<file path="src/rtl/s27_lockstep_pkg.sv">
// s27_lockstep shared types and constants.
// FSM state encoding, per-channel stimulus width, delay limit.
package s27_lockstep_pkg;

  typedef enum logic [1:0] {
    IDLE  = 2'd0,
    WARM  = 2'd1,
    RUN   = 2'd2,
    FAULT = 2'd3
  } state_t;

  localparam int G_W     = 4;
  localparam int DLY_MAX = 7;
  localparam int WARM_W  = 3;

endpackage

</file>
<file path="src/rtl/s27_core.sv">
// One s27 benchmark core: three state flops, G17 output.
// Ports: CK, RN (async low), en (state load), g[3:0], g17.
module s27_core
  import s27_lockstep_pkg::*;
(
  input  logic           CK,
  input  logic           RN,
  input  logic           en,
  input  logic [G_W-1:0] g,
  output logic           g17
);

  logic g5, g6, g7;
  logic g8, g9, g10, g11, g12;
  logic g13, g14, g15, g16;

  always_comb begin
    g14 = ~g[0];
    g8  = g14 & g6;
    g12 = ~(g[1] | g7);
    g15 = g12 | g8;
    g16 = g[3] | g8;
    g9  = ~(g15 & g16);
    g11 = ~(g5 | g9);
    g10 = ~(g14 | g11);
    g13 = ~(g[2] | g12);
    g17 = ~g11;
  end

  always_ff @(posedge CK or negedge RN) begin
    if (!RN) begin
      g5 <= 1'b0;
      g6 <= 1'b0;
      g7 <= 1'b0;
    end else if (en) begin
      g5 <= g10;
      g6 <= g11;
      g7 <= g13;
    end
  end

endmodule

</file>
<file path="src/rtl/s27_lockstep.sv">
// N_CH send/recv s27 pairs with delayed recv stimulus and a lockstep
// checker: ports CK, RN, en, g_in, inj, clr -> g17s, mismatch, err_cnt, fault, state.
module s27_lockstep
  import s27_lockstep_pkg::*;
#(
  parameter int N_CH  = 4,
  parameter int DLY   = 2,
  parameter int CNT_W = 8
) (
  input  logic                  CK,
  input  logic                  RN,
  input  logic                  en,
  input  logic [G_W*N_CH-1:0]   g_in,
  input  logic [N_CH-1:0]       inj,
  input  logic                  clr,
  output logic [N_CH-1:0]       send_g17,
  output logic [N_CH-1:0]       recv_g17,
  output logic [N_CH-1:0]       mismatch,
  output logic [CNT_W-1:0]      err_cnt,
  output logic                  fault,
  output logic [1:0]            state
);

  localparam logic [CNT_W-1:0]  CNT_MAX   = '1;
  localparam logic [WARM_W-1:0] WARM_INIT = WARM_W'(DLY);
  localparam logic [WARM_W-1:0] WARM_ONE  = WARM_W'(1);

  logic [G_W*N_CH-1:0] recv_g;
  logic [N_CH-1:0]     send_dly;
  logic [N_CH-1:0]     cmp;
  logic                qual;
  logic                hit;
  state_t              st, st_n;
  logic [WARM_W-1:0]   warm, warm_n;

  for (genvar c = 0; c < N_CH; c++) begin : g_ch
    s27_core u_send (
      .CK  (CK),
      .RN  (RN),
      .en  (en),
      .g   (g_in[G_W*c +: G_W]),
      .g17 (send_g17[c])
    );
    s27_core u_recv (
      .CK  (CK),
      .RN  (RN),
      .en  (en),
      .g   (recv_g[G_W*c +: G_W]),
      .g17 (recv_g17[c])
    );
  end

  // Recv stimulus and send G17 share one shift discipline so the
  // two sides stay aligned across en stalls.
  if (DLY == 0) begin : g_nodly
    assign recv_g   = g_in;
    assign send_dly = send_g17;
  end else begin : g_dly
    logic [G_W*N_CH-1:0] g_pipe [DLY];
    logic [N_CH-1:0]     s_pipe [DLY];

    always_ff @(posedge CK or negedge RN) begin
      if (!RN) begin
        for (int i = 0; i < DLY; i++) begin
          g_pipe[i] <= '0;
          s_pipe[i] <= '0;
        end
      end else if (en) begin
        g_pipe[0] <= g_in;
        s_pipe[0] <= send_g17;
        for (int i = 1; i < DLY; i++) begin
          g_pipe[i] <= g_pipe[i-1];
          s_pipe[i] <= s_pipe[i-1];
        end
      end
    end

    assign recv_g   = g_pipe[DLY-1];
    assign send_dly = s_pipe[DLY-1];
  end

  assign cmp  = send_dly ^ (recv_g17 ^ inj);
  assign qual = en & ((st == RUN) | (st == FAULT));
  assign hit  = qual & (|cmp);

  always_ff @(posedge CK or negedge RN) begin
    if (!RN) begin
      mismatch <= '0;
      err_cnt  <= '0;
    end else if (clr) begin
      mismatch <= '0;
      err_cnt  <= '0;
    end else begin
      mismatch <= qual ? cmp : '0;
      if (hit && err_cnt != CNT_MAX)
        err_cnt <= err_cnt + CNT_W'(1);
    end
  end

  always_comb begin
    st_n   = st;
    warm_n = warm;
    unique case (st)
      IDLE: begin
        if (en) begin
          if (DLY == 0) begin
            st_n = RUN;
          end else begin
            st_n   = WARM;
            warm_n = WARM_INIT;
          end
        end
      end
      WARM: begin
        if (!en) begin
          st_n = IDLE;
        end else begin
          warm_n = warm - WARM_ONE;
          if (warm <= WARM_ONE)
            st_n = RUN;
        end
      end
      RUN: begin
        if (!en)
          st_n = IDLE;
        else if (hit && !clr)
          st_n = FAULT;
      end
      FAULT: begin
        if (clr)
          st_n = en ? RUN : IDLE;
      end
    endcase
  end

  always_ff @(posedge CK or negedge RN) begin
    if (!RN) begin
      st   <= IDLE;
      warm <= '0;
    end else begin
      st   <= st_n;
      warm <= warm_n;
    end
  end

  assign fault = (st == FAULT);
  assign state = st;

endmodule

</file>
<file path="config.mk">
export PLATFORM = ihp-sg13g2
export DESIGN_NAME = s27_lockstep
export DESIGN_NICKNAME = d
export VERILOG_FILES = /design/src/rtl/s27_lockstep_pkg.sv /design/src/rtl/s27_core.sv /design/src/rtl/s27_lockstep.sv
export SDC_FILE = /design/constraint.sdc
export NUM_CORES = 1
export LEC_CHECK = 0
export ABC_AREA = 1
export BUFFER_PORTS_ARGS = -buffer_cell sg13g2_buf_1
export CAP_MARGIN = 10
export CORE_MARGIN = 24
export CORE_UTILIZATION = 36
export CTS_BUF_LIST = sg13g2_buf_16
export DETAILED_ROUTE_END_ITERATION = 10
export GPL_TIMING_DRIVEN = 0
export PLACE_DENSITY = 0.55
export SETUP_SLACK_MARGIN = 0.2
export SYNTH_ARGS = -nofsm -noshare
export SYNTH_HDL_FRONTEND = slang
export SYNTH_SLANG_ARGS = --single-unit
</file>
<file path="constraint.sdc">
create_clock -name CK -period 2.9 [get_ports CK]
set_input_delay 0.58 -clock CK [delete_from_list [all_inputs] [get_ports CK]]
set_output_delay 0.58 -clock CK [all_outputs]
set_load 0.01 [all_outputs]
</file>
==> impl_results.md, run 1 <==
- Crit end category: output port
- Clock Latency Late Sink: 0.21 ns
- Mapped Cells: 380
- Failing checks: fanout limit
- PD cells: 418 mW/mm^2
- I/O pin cnt: 47
- FF-to-FF End: err_cnt[5]
- Worst hold start: g_dly.g_pipe[28]
- Row count: 35
- Final min period: 1.65 ns
- Critical path type: input port to output port
- CORE AREA: 0.0180 mm^2
- Hold_buf cts: 0
- Antenna Violating Nets Remaining: 0
- Share of the synthesized area in the top cell type: 59.6%
- Count leader, synth: dfrbpq_1
- RSZ-0062 raised after global routing: false
- Setup crit start kind: input port
- Type of the tightest min-delay check: flip-flop to flip-flop
- First-pass GRT wire length: 20100 um
- GR Util All Layers: 5.32%
- Cell taking the most area after synthesis: dfrbpq_1
- Buffers added on ports: 45
- Share of post-route cells with drive strength above 1: 9.48%
- CTS tree: done
- Grt ovf: 0
- Sequential element share of the synthesized area: 59.6%
- Worst-Margin Slew: 0.287 ns
- Postcts setup bufs: 0
- Yosys warns: 1
- DIE AREA: 0.0339 mm^2
- Num Clock Sinks: 81
- Synthesis-to-finish area growth: 20.8%
- Die X: 184 um
- Slew Viols, Final: 0
- Required @ worst endpoint: 2.32 ns
- Hold depth: 2
- Mean Syn Cell Area: 17.5 um^2
- Syn_nets: 404
- H-tree depth: 4
- RR Startpoint: err_cnt[0]
- N_taps: 0
- Clk buf depth: 2
- Area post-placement: 0.00719 mm^2
- Post-layout nets: 496
- Vias in the first global route: 3065
- Worst hold margin: 0.285 ns
- Initial antenna violation count: 0
- Root buf cell: buf_16
- PostCTS Resize Cnt: 0
- Initial core utilization: 37.0%
- Largest net degree at the start of global routing: 17
- TritonRoute pass-1 iters: 4
- ANT cells: 0
- Origin of the worst setup path: g_in[13]
- Routed Wire Length: 12500 um
- Die extent in y: 184 um
- P_leak: 0.670 uW
- Most instantiated cells after synthesis: dfrbpq_1 (81), nand2_1 (60), inv_1 (47), o21ai_1 (29), nor2_1 (23)
- Wire per inst: 25.7 um
- Endpoint, Worst Hold: recv_g[12]
- Peak Freq: 607 MHz
- Final worst-path cycle share: 56.8%
- Max-cap viol count: 0
- DP HPWL: 9660 um
- Netlist cell types: 24
- Reg-to-reg setup timing slack: 1.66 ns
- Mapped cell area: 0.00666 mm^2
- Outcome: finished, violations left
- # setup viols final: 0
- Max-fanout violation count: 1
- Post-synth top flop: dfrbpq_1
- Avg Vias per Cell: 5.71
- Worst-path clk slew: 0.02 ns
- Worst Path Max Fanout: 3
- Design Area, Final: 0.00804 mm^2
- R2R cell count: 12
- Worst rel slew slack: 88.6%
- Clock Skew: 0.00390 ns
- Setup TNS Final: 0 ns
- Final Hold Viols: 0
- Remaining DRCs: 0
- Number of vias in the routed layout: 2769
- Max VDD drop: 4.76 mV
- Flops & latches, synth: 81
- Cts bufs inserted: 17
- Initial drt markers: 98
- CP arrival: 1.07 ns
- Largest cells by area after synthesis: dfrbpq_1 (60%), nand2_1 (6.5%), mux2_1 (5.2%), o21ai_1 (4.0%), inv_1 (3.8%)
- GP Congestion: 0.498
-- where the power goes --
group,internal [uW],switching [uW]
registers,1700,53.2
clock network,860,375
logic,150,220
-- stage by stage --
stage | instances | setup slack (ns) | utilization, % | total power (uW)
floorplan | 380 | 1.44 | - | 2000
global placement | 425 | 0.0809 | 38.9 | 2120
detailed placement | 453 | 0.997 | 40.0 | 2140
CTS | 485 | 1.22 | 44.7 | 3380
global route | 485 | 1.17 | 44.7 | 3490
finish | 485 | 1.25 | 44.7 | 3360
-- critical path: stages --
cell,delay [ns]
buf_1,0.06
nand3b_1,0.10
o21ai_1,0.05
nand2_1,0.10
buf_1,0.09
buf_1,0.08
-- state kept, by name, summed over array words and instances (netlist names) --
name	count
err_cnt	8
g_ch.u_recv.g5	4
g_ch.u_recv.g6	4
g_ch.u_recv.g7	4
g_ch.u_send.g5	4
g_ch.u_send.g6	4
g_ch.u_send.g7	4
g_dly.g_pipe	16
g_dly.s_pipe	4
mismatch	4
recv_g	16
send_dly	4
state	2
warm	3
-- placed cells by master (no fill, tap or decap), types with 10 or more instances in the layout --
| master | netlist | routed |
|---|---|---|
| a21oi_1 | 18 | 18 |
| buf_1 | 19 | 92 |
| buf_16 | 0 | 17 |
| dfrbpq_1 | 81 | 81 |
| inv_1 | 47 | 62 |
| mux2_1 | 19 | 19 |
| nand2_1 | 60 | 60 |
| nand2_2 | 16 | 16 |
| nand3_1 | 19 | 19 |
| nor2_1 | 23 | 23 |
| nor3_1 | 10 | 10 |
| o21ai_1 | 29 | 29 |
-- how the worst max path moves through the flow --
stage | endpoint | slack [ns]
6_report | send_g17[3] | 1.25
5_1_grt | send_g17[2] | 1.17
4_1_cts | recv_g[2] | 1.22
3_5_place_dp | recv_g[11] | 1.0
3_3_place_gp | err_cnt[1] | 0.08
2_1_floorplan | send_g17[0] | 1.44
-- cell type report --
class	instances	area, um^2
multi-input combinational	229	2230
buffer	21	185
sequential	81	3970
timing repair buffer	73	530
fill	1072	9930
clock buffer	17	771
inverter	49	270
clock inverter	15	81.6
-- routing by layer --
| layer | vias to the layer above | wire, um | track usage [%] |
|---|---|---|---|
| Metal4 | 0 | 68 | 0 |
| Metal3 | 21 | 5970 | 9.08 |
| Metal5 | - | 0 | 0 |
| Metal1 | 1489 | - | - |
| Metal2 | 1259 | 6450 | 12.6 |
-- logic make-up (layout without fill, tap and decap cells) --
| logic type | after synthesis | after routing | synth area share [%] |
|---|---|---|---|
| XOR/XNOR | 4 | 4 | 0.872 |
| multiplexers | 19 | 19 | 5.18 |
| AO/OA/AOI/OAI | 60 | 60 | 8.75 |
| flip-flops | 81 | 81 | 59.6 |
| AND/OR/NAND/NOR | 146 | 146 | 18.8 |
| buffers and inverters | 70 | 175 | 6.84 |
Note: power is estimated with default switching activity, not from simulation.
==> run 2, diff against run 1 <==
--- a/config.mk
+++ b/config.mk
@@ -13,7 +13,7 @@
 export CTS_BUF_LIST = sg13g2_buf_16
 export DETAILED_ROUTE_END_ITERATION = 10
 export GPL_TIMING_DRIVEN = 0
-export PLACE_DENSITY = 0.55
+export PLACE_DENSITY = 0.57
 export SETUP_SLACK_MARGIN = 0.2
 export SYNTH_ARGS = -nofsm -noshare
 export SYNTH_HDL_FRONTEND = slang
==> constraint.sdc (replaced) <==
create_clock -name CK -period 1.5 [get_ports CK]
set_input_delay 0.3 -clock CK [delete_from_list [all_inputs] [get_ports CK]]
set_output_delay 0.3 -clock CK [all_outputs]
set_load 0.01 [all_outputs]
==> impl_results.md, run 2 (same netlist as run 1, synthesis figures left out) <==
- Max VDD drop: 11.1 mV (+130%)
- Clock Latency Late Sink: 0.21 ns (about the same)
- # setup viols final: 0 (unchanged)
- I/O pin cnt: 47 (unchanged)
- Synthesis-to-finish area growth: 22.7%
- DP HPWL: 9960 um (+3.2%)
- Initial antenna violation count: 0 (unchanged)
- Crit end category: flip-flop
- Setup TNS Final: 0 ns (unchanged)
- GP Congestion: 0.493 (-1.1%)
- First-pass GRT wire length: 20100 um (+0.21%)
- Max-cap viol count: 0 (unchanged)
- CORE AREA: 0.0180 mm^2 (unchanged)
- Clk buf depth: 2 (unchanged)
- Slew Viols, Final: 0 (unchanged)
- Final min period: 1.22 ns
- Largest net degree at the start of global routing: 17 (unchanged)
- Antenna Violating Nets Remaining: 0 (unchanged)
- Die extent in y: 184 um (unchanged)
- Worst-Margin Slew: 0.252 ns (-0.0347 ns)
- P_leak: 0.662 uW (-1.1%)
- Row count: 35 (unchanged)
- Worst hold margin: 0.259 ns (-0.0262 ns)
- FF+latch area: 0.00397 mm^2 (+0.14%)
- Failing checks: fanout limit
- Worst Path Max Fanout: 7 (+4)
- CP arrival: 1.32 ns (+0.25 ns)
- H-tree depth: 4 (unchanged)
- DIE AREA: 0.0339 mm^2 (unchanged)
- Initial drt markers: 151 (+54%)
- Area post-placement: 0.00719 mm^2 (+0.10%)
- N_taps: 0 (unchanged)
- Grt ovf: 0 (unchanged)
- Multi-input logic area: 0.00227 mm^2 (+1.5%)
- Worst rel slew slack: 90.0% (+1.4 points)
- Type of the tightest min-delay check: input port to flip-flop
- Avg Vias per Cell: 5.61 (-1.8%)
- Share of post-route cells with drive strength above 1: 12.9% (+3.4 points)
- Metal2 Wirelength: 7040 um (+9.1%)
- RR Startpoint: err_cnt[0]
- RSZ-0062 raised after global routing: true
- Vias in the first global route: 2961 (-3.4%)
- Reg-to-reg setup timing slack: 0.28 ns (-1.38 ns)
- Routed wl Metal4: 89 um (+31%)
- Metal3 WL: 5850 um (-1.9%)
- Worst hold start: g_in[14]
- Max-fanout violation count: 1 (unchanged)
- FF-to-FF End: err_cnt[3]
- Outcome: finished, violations left
- Root buf cell: buf_16
- Setup crit start kind: flip-flop
- Routed Wire Length: 13000 um (+4.0%)
- Clock Skew: 0.00744 ns (+0.00355 ns)
- GR Util All Layers: 5.39% (+0.070 points)
- Peak Freq: 819 MHz
- R2R cell count: 12 (unchanged)
- Cts bufs inserted: 17 (unchanged)
- Design Area, Final: 0.00817 mm^2 (+1.6%)
- Required @ worst endpoint: 1.59 ns (-0.73 ns)
- Final worst-path cycle share: 81.4%
- Cell Count Post-Placement: 454 (+0.22%)
- Final Hold Viols: 0 (unchanged)
- Critical path type: flip-flop to flip-flop
- Hold depth: 2 (unchanged)
- PD cells: 799 mW/mm^2 (+91%)
- Endpoint, Worst Hold: g_ch[3].u_send.g7
- Worst-path clk slew: 0.02 ns (about the same)
- CTS tree: done
- Initial core utilization: 37.0% (unchanged)
- ANT cells: 0 (unchanged)
- Number of vias in the routed layout: 2782 (+0.47%)
- Commonest non-fill, non-tap cell in the layout: buf_1
- Most frequent cells in the layout: buf_1 (97), dfrbpq_1 (78), inv_1 (62)
- Die X: 184 um (unchanged)
- Buffers added on ports: 45 (unchanged)
- Remaining DRCs: 0 (unchanged)
- Post-layout nets: 507 (+2.2%)
- Wire per inst: 26.2 um (+1.7%)
- TritonRoute pass-1 iters: 4 (unchanged)
- Hold_buf cts: 0 (unchanged)
- Finished Layout Cells: 496 (+2.3%)
- Num Clock Sinks: 81 (unchanged)
- FILL cells: 1076 (+0.37%)
run 2: changes by cell type in the layout (fill, tap and decap cells not counted):
| cell | change |
|---|---|
| buf_1 | +5 |
| buf_2 | +6 |
| dfrbpq_1 | -3 |
| dfrbpq_2 | +3 |
| nand2_1 | -8 |
| nand2_2 | +8 |
| nor2_1 | -1 |
| nor2_2 | +1 |
run 2: report_power, final:
part	internal [uW]	switching, uW
Sequential	3290	106
Combinational	312	452
Clock	1660	702
Total	5260	1260
run 2: per-stage QoR:
step	worst slack (ns)	utilization, %	total power (uW)
2_1_floorplan	0.394	-	3870
3_3_place_gp	-1.03	38.9	4100
3_5_place_dp	-0.140	40.0	4140
4_1_cts	0.204	44.8	6540
5_1_grt	0.194	45.5	6780
6_report	0.278	45.5	6520
run 2: final cells by class:
class                      instances  share of cell area [%]
buffer                            21                    2.27
clock buffer                      17                    9.44
clock inverter                    15                    1.00
inverter                          49                    3.31
multi-input combinational        229                    27.7
sequential                        81                    48.6
timing repair buffer              84                    7.60
run 2: worst max-delay path by stage:
stage | depth (start not counted) | to | startpoint
after global routing | 12 | err_cnt[3] | err_cnt[0]
after CTS | 6 | g_dly.g_pipe[18] | en
after floorplan | 10 | err_cnt[0] | inj[0]
after detailed placement | 6 | g_dly.g_pipe[27] | en
final | 12 | err_cnt[3] | err_cnt[0]
after global placement | 1 | err_cnt[0] | RN
run 2: critical path: stages, from the launching register on:
cell      delay [ns]
dfrbpq_2        0.20
nand2_2         0.07
nor2b_2         0.08
nand2_2         0.07
nor2b_2         0.08
nand2_2         0.07
nor2b_2         0.09
nand2_2         0.06
nand3_1         0.06
buf_8           0.09
nand2_2         0.13
nand2_1         0.06
nand2_1         0.05
run 2: per-layer routing:
metal | vias to the layer above | global-route usage [%] | part of all wire (%)
Metal1 | 1509 | - | -
Metal2 | 1250 | 13.4 | 54
Metal4 | 0 | 0 | 0.69
Metal3 | 23 | 8.72 | 45
Metal5 | - | 0 | 0
run 2: timing repair:
item	CTS	global route
pin swaps	0	3
setup endpoints to repair	16	37
cloned	0	0
setup buffers	0	10
resized for setup	2	16
==> run 3, diff against run 2 <==
--- a/config.mk
+++ b/config.mk
@@ -13,7 +13,7 @@
 export CTS_BUF_LIST = sg13g2_buf_16
 export DETAILED_ROUTE_END_ITERATION = 10
 export GPL_TIMING_DRIVEN = 0
-export PLACE_DENSITY = 0.57
+export PLACE_DENSITY = 0.55
 export SETUP_SLACK_MARGIN = 0.2
 export SYNTH_ARGS = -nofsm -noshare
 export SYNTH_HDL_FRONTEND = slang
==> constraint.sdc (replaced) <==
create_clock -name CK -period 1.2 [get_ports CK]
set_input_delay 0.24 -clock CK [delete_from_list [all_inputs] [get_ports CK]]
set_output_delay 0.24 -clock CK [all_outputs]
set_load 0.01 [all_outputs]
==> impl_results.md, run 3 (same netlist as run 1, synthesis figures left out) <==
- Grt ovf: 0 (unchanged)
- GP Congestion: 0.497 (+0.83%)
- Routed Wire Length: 13600 um (+4.5%)
- N_taps: 0 (unchanged)
- Worst Path Max Fanout: 2 (-5)
- Initial antenna violation count: 0 (unchanged)
- Commonest non-fill, non-tap cell in the layout: buf_1
- FF+latch area: 0.00399 mm^2 (+0.41%)
- FF-to-FF End: mismatch[1]
- Buffers added on ports: 45 (unchanged)
- Worst hold start: g_in[2]
- TritonRoute pass-1 iters: 4 (unchanged)
- Avg Vias per Cell: 5.47 (-2.5%)
- Share of post-route cells with drive strength above 1: 26.5% (+14 points)
- Final min period: 1.23 ns (+0.00919 ns)
- CP endpoint: mismatch[1]
- P_leak: 0.639 uW (-3.5%)
- Most frequent cells in the layout: buf_1 (99), dfrbpq_1 (69), inv_1 (54)
- Max-fanout violation count: 1 (unchanged)
- Crit end category: flip-flop
- Initial core utilization: 37.0% (unchanged)
- Cell Chain, Critical Path: inv_2, nand3_1, nand2_2, nand3_1, buf_1, buf_1, buf_2, buf_2, buf_1, buf_1, buf_2, a21oi_2
- Routed wl Metal4: 160 um (+80%)
- Die X: 184 um (unchanged)
- DIE AREA: 0.0339 mm^2 (unchanged)
- Die extent in y: 184 um (unchanged)
- ANT cells: 0 (unchanged)
- First-pass GRT wire length: 21300 um (+5.8%)
- Outcome: finished, violations left
- Clk buf depth: 2 (unchanged)
- Setup TNS Final: -0.138 ns (-0.138 ns)
- Worst-Margin Slew: 0.255 ns (+0.00294 ns)
- Root buf cell: buf_16
- CP most frequent cell: buf_1
- Place WS: -0.341 ns (-0.200 ns)
- CORE AREA: 0.0180 mm^2 (unchanged)
- Worst rel slew slack: 89.8% (-0.12 points)
- I/O pin cnt: 47 (unchanged)
- RR Startpoint: g_ch[1].u_recv.g7
- DP HPWL: 9680 um (-2.8%)
- H-tree depth: 4 (unchanged)
- Hold_buf cts: 0 (unchanged)
- Slowest stage cell, crit path: dfrbpq_2
- Vias in the first global route: 3207 (+8.3%)
- Worst-path clk slew: 0.02 ns (about the same)
- CTS tree: done
- Wire per inst: 25.3 um (-3.3%)
- Remaining DRCs: 0 (unchanged)
- Slew Viols, Final: 0 (unchanged)
- Synthesis-to-finish area growth: 32.0%
- RSZ-0062 raised after global routing: true
- Max-cap viol count: 0 (unchanged)
- Number of vias in the routed layout: 2931 (+5.4%)
- # setup viols final: 9 (+9)
- PD cells: 961 mW/mm^2 (+20%)
- Required @ worst endpoint: 1.29 ns (-0.30 ns)
- GR Util All Layers: 5.65% (+0.25 points)
- Origin of the worst setup path: g_ch[1].u_recv.g7
- Post-layout nets: 547 (+7.9%)
- Setup crit start kind: flip-flop
- Antenna Violating Nets Remaining: 0 (unchanged)
- CP arrival: 1.32 ns (about the same)
- Final worst-path cycle share: 103% (+21 points)
- Type of the tightest min-delay check: input port to flip-flop
- Metal3 WL: 6140 um (+4.9%)
- Max VDD drop: 36.6 mV (+230%)
- Initial drt markers: 135 (-11%)
- Final Hold Viols: 0 (unchanged)
- Worst setup margin: -0.0309 ns (-0.309 ns)
- Row count: 35 (unchanged)
- Largest net degree at the start of global routing: 17 (unchanged)
- Metal2 Wirelength: 7280 um (+3.3%)
- Clock Latency Late Sink: 0.21 ns (about the same)
- R2R cell count: 12 (unchanged)
- FILL cells: 1018 (-5.4%)
- Peak Freq: 812 MHz (-0.75%)
- Max stage delay on crit path: 0.18 ns (-0.02 ns)
- Cts bufs inserted: 17 (unchanged)
- Failing checks: fanout limit, setup timing
- Num Clock Sinks: 81 (unchanged)
- Critical path type: flip-flop to flip-flop
- Clock Skew: 0.00475 ns (-0.00269 ns)
- Multi-input logic area: 0.00236 mm^2 (+4.2%)
- Reg-to-reg setup timing slack: -0.03 ns (-0.31 ns)
-- run 3: changes by cell type in the layout (fill, tap and decap cells not counted), moves of 8 or more --
cell      change
inv_1         -8
nand2_2      +16
inv_2         +8
nand2_1      -16
dfrbpq_1      -9
buf_2        +25
dfrbpq_2      +9
-- run 3: timing repair --
item / in CTS / in global routing
pin swaps: 10 / 7
gates resized for setup: 44 / 62
setup endpoints to repair: 65 / 99
setup buffers: 44 / 8
-- run 3: per-stage QoR --
stage | utilization (%) | hold WS [ns] | total power (uW) | cell area [um^2] | instances
2_1_floorplan | - | 0.266 | 4850 | 6660 | 380
3_3_place_gp | 38.9 | 0.278 | 5140 | 6990 | 425
5_1_grt | 48.9 | 0.211 | 8760 | 8790 | 536
4_1_cts | 47.3 | 0.193 | 8340 | 8510 | 528
3_5_place_dp | 40.0 | 0.281 | 5170 | 7190 | 452
6_report | 48.9 | 0.204 | 8450 | 8790 | 536
-- run 3: cell type report --
type / instances / share of cell area (%)
clock inverters: 15 / 0.929
clock buffers: 17 / 8.78
multi-input cells: 229 / 26.9
plain buffers: 21 / 2.21
inverters: 49 / 3.24
flip-flops and latches: 81 / 45.4
repair buffers: 124 / 12.6
-- run 3: worst min-delay path by stage --
stage,endpoint,slack [ns],cells after the start
CTS,g_ch[0].u_send.g7,0.19,2
global route,g_ch[2].u_send.g7,0.21,2
global placement,g_ch[0].u_recv.g5,0.28,2
floorplan,warm[2],0.27,2
finish,g_ch[0].u_send.g7,0.20,2
detailed placement,warm[2],0.28,2
-- run 3: critical path: cells and delay by family (launching register included) --
kind | cells | cell delay, ns
AOI/OAI and AO/OA | 1 | 0.05
buffers and inverters | 8 | 0.56
DFF | 1 | 0.18
and+or+nand+nor | 3 | 0.32
-- run 3: metal layers --
layer	up-vias	track usage (%)	part of all wire [%]
Metal1	1593	-	-
Metal2	1310	14.1	54
Metal3	28	9.02	45
Metal4	0	0	1.2
Metal5	-	0	0
-- run 3: power breakdown --
group | internal (uW) | switching, uW
clock | 2080 | 903
combinational | 564 | 631
sequential | 4130 | 143
total | 6770 | 1680
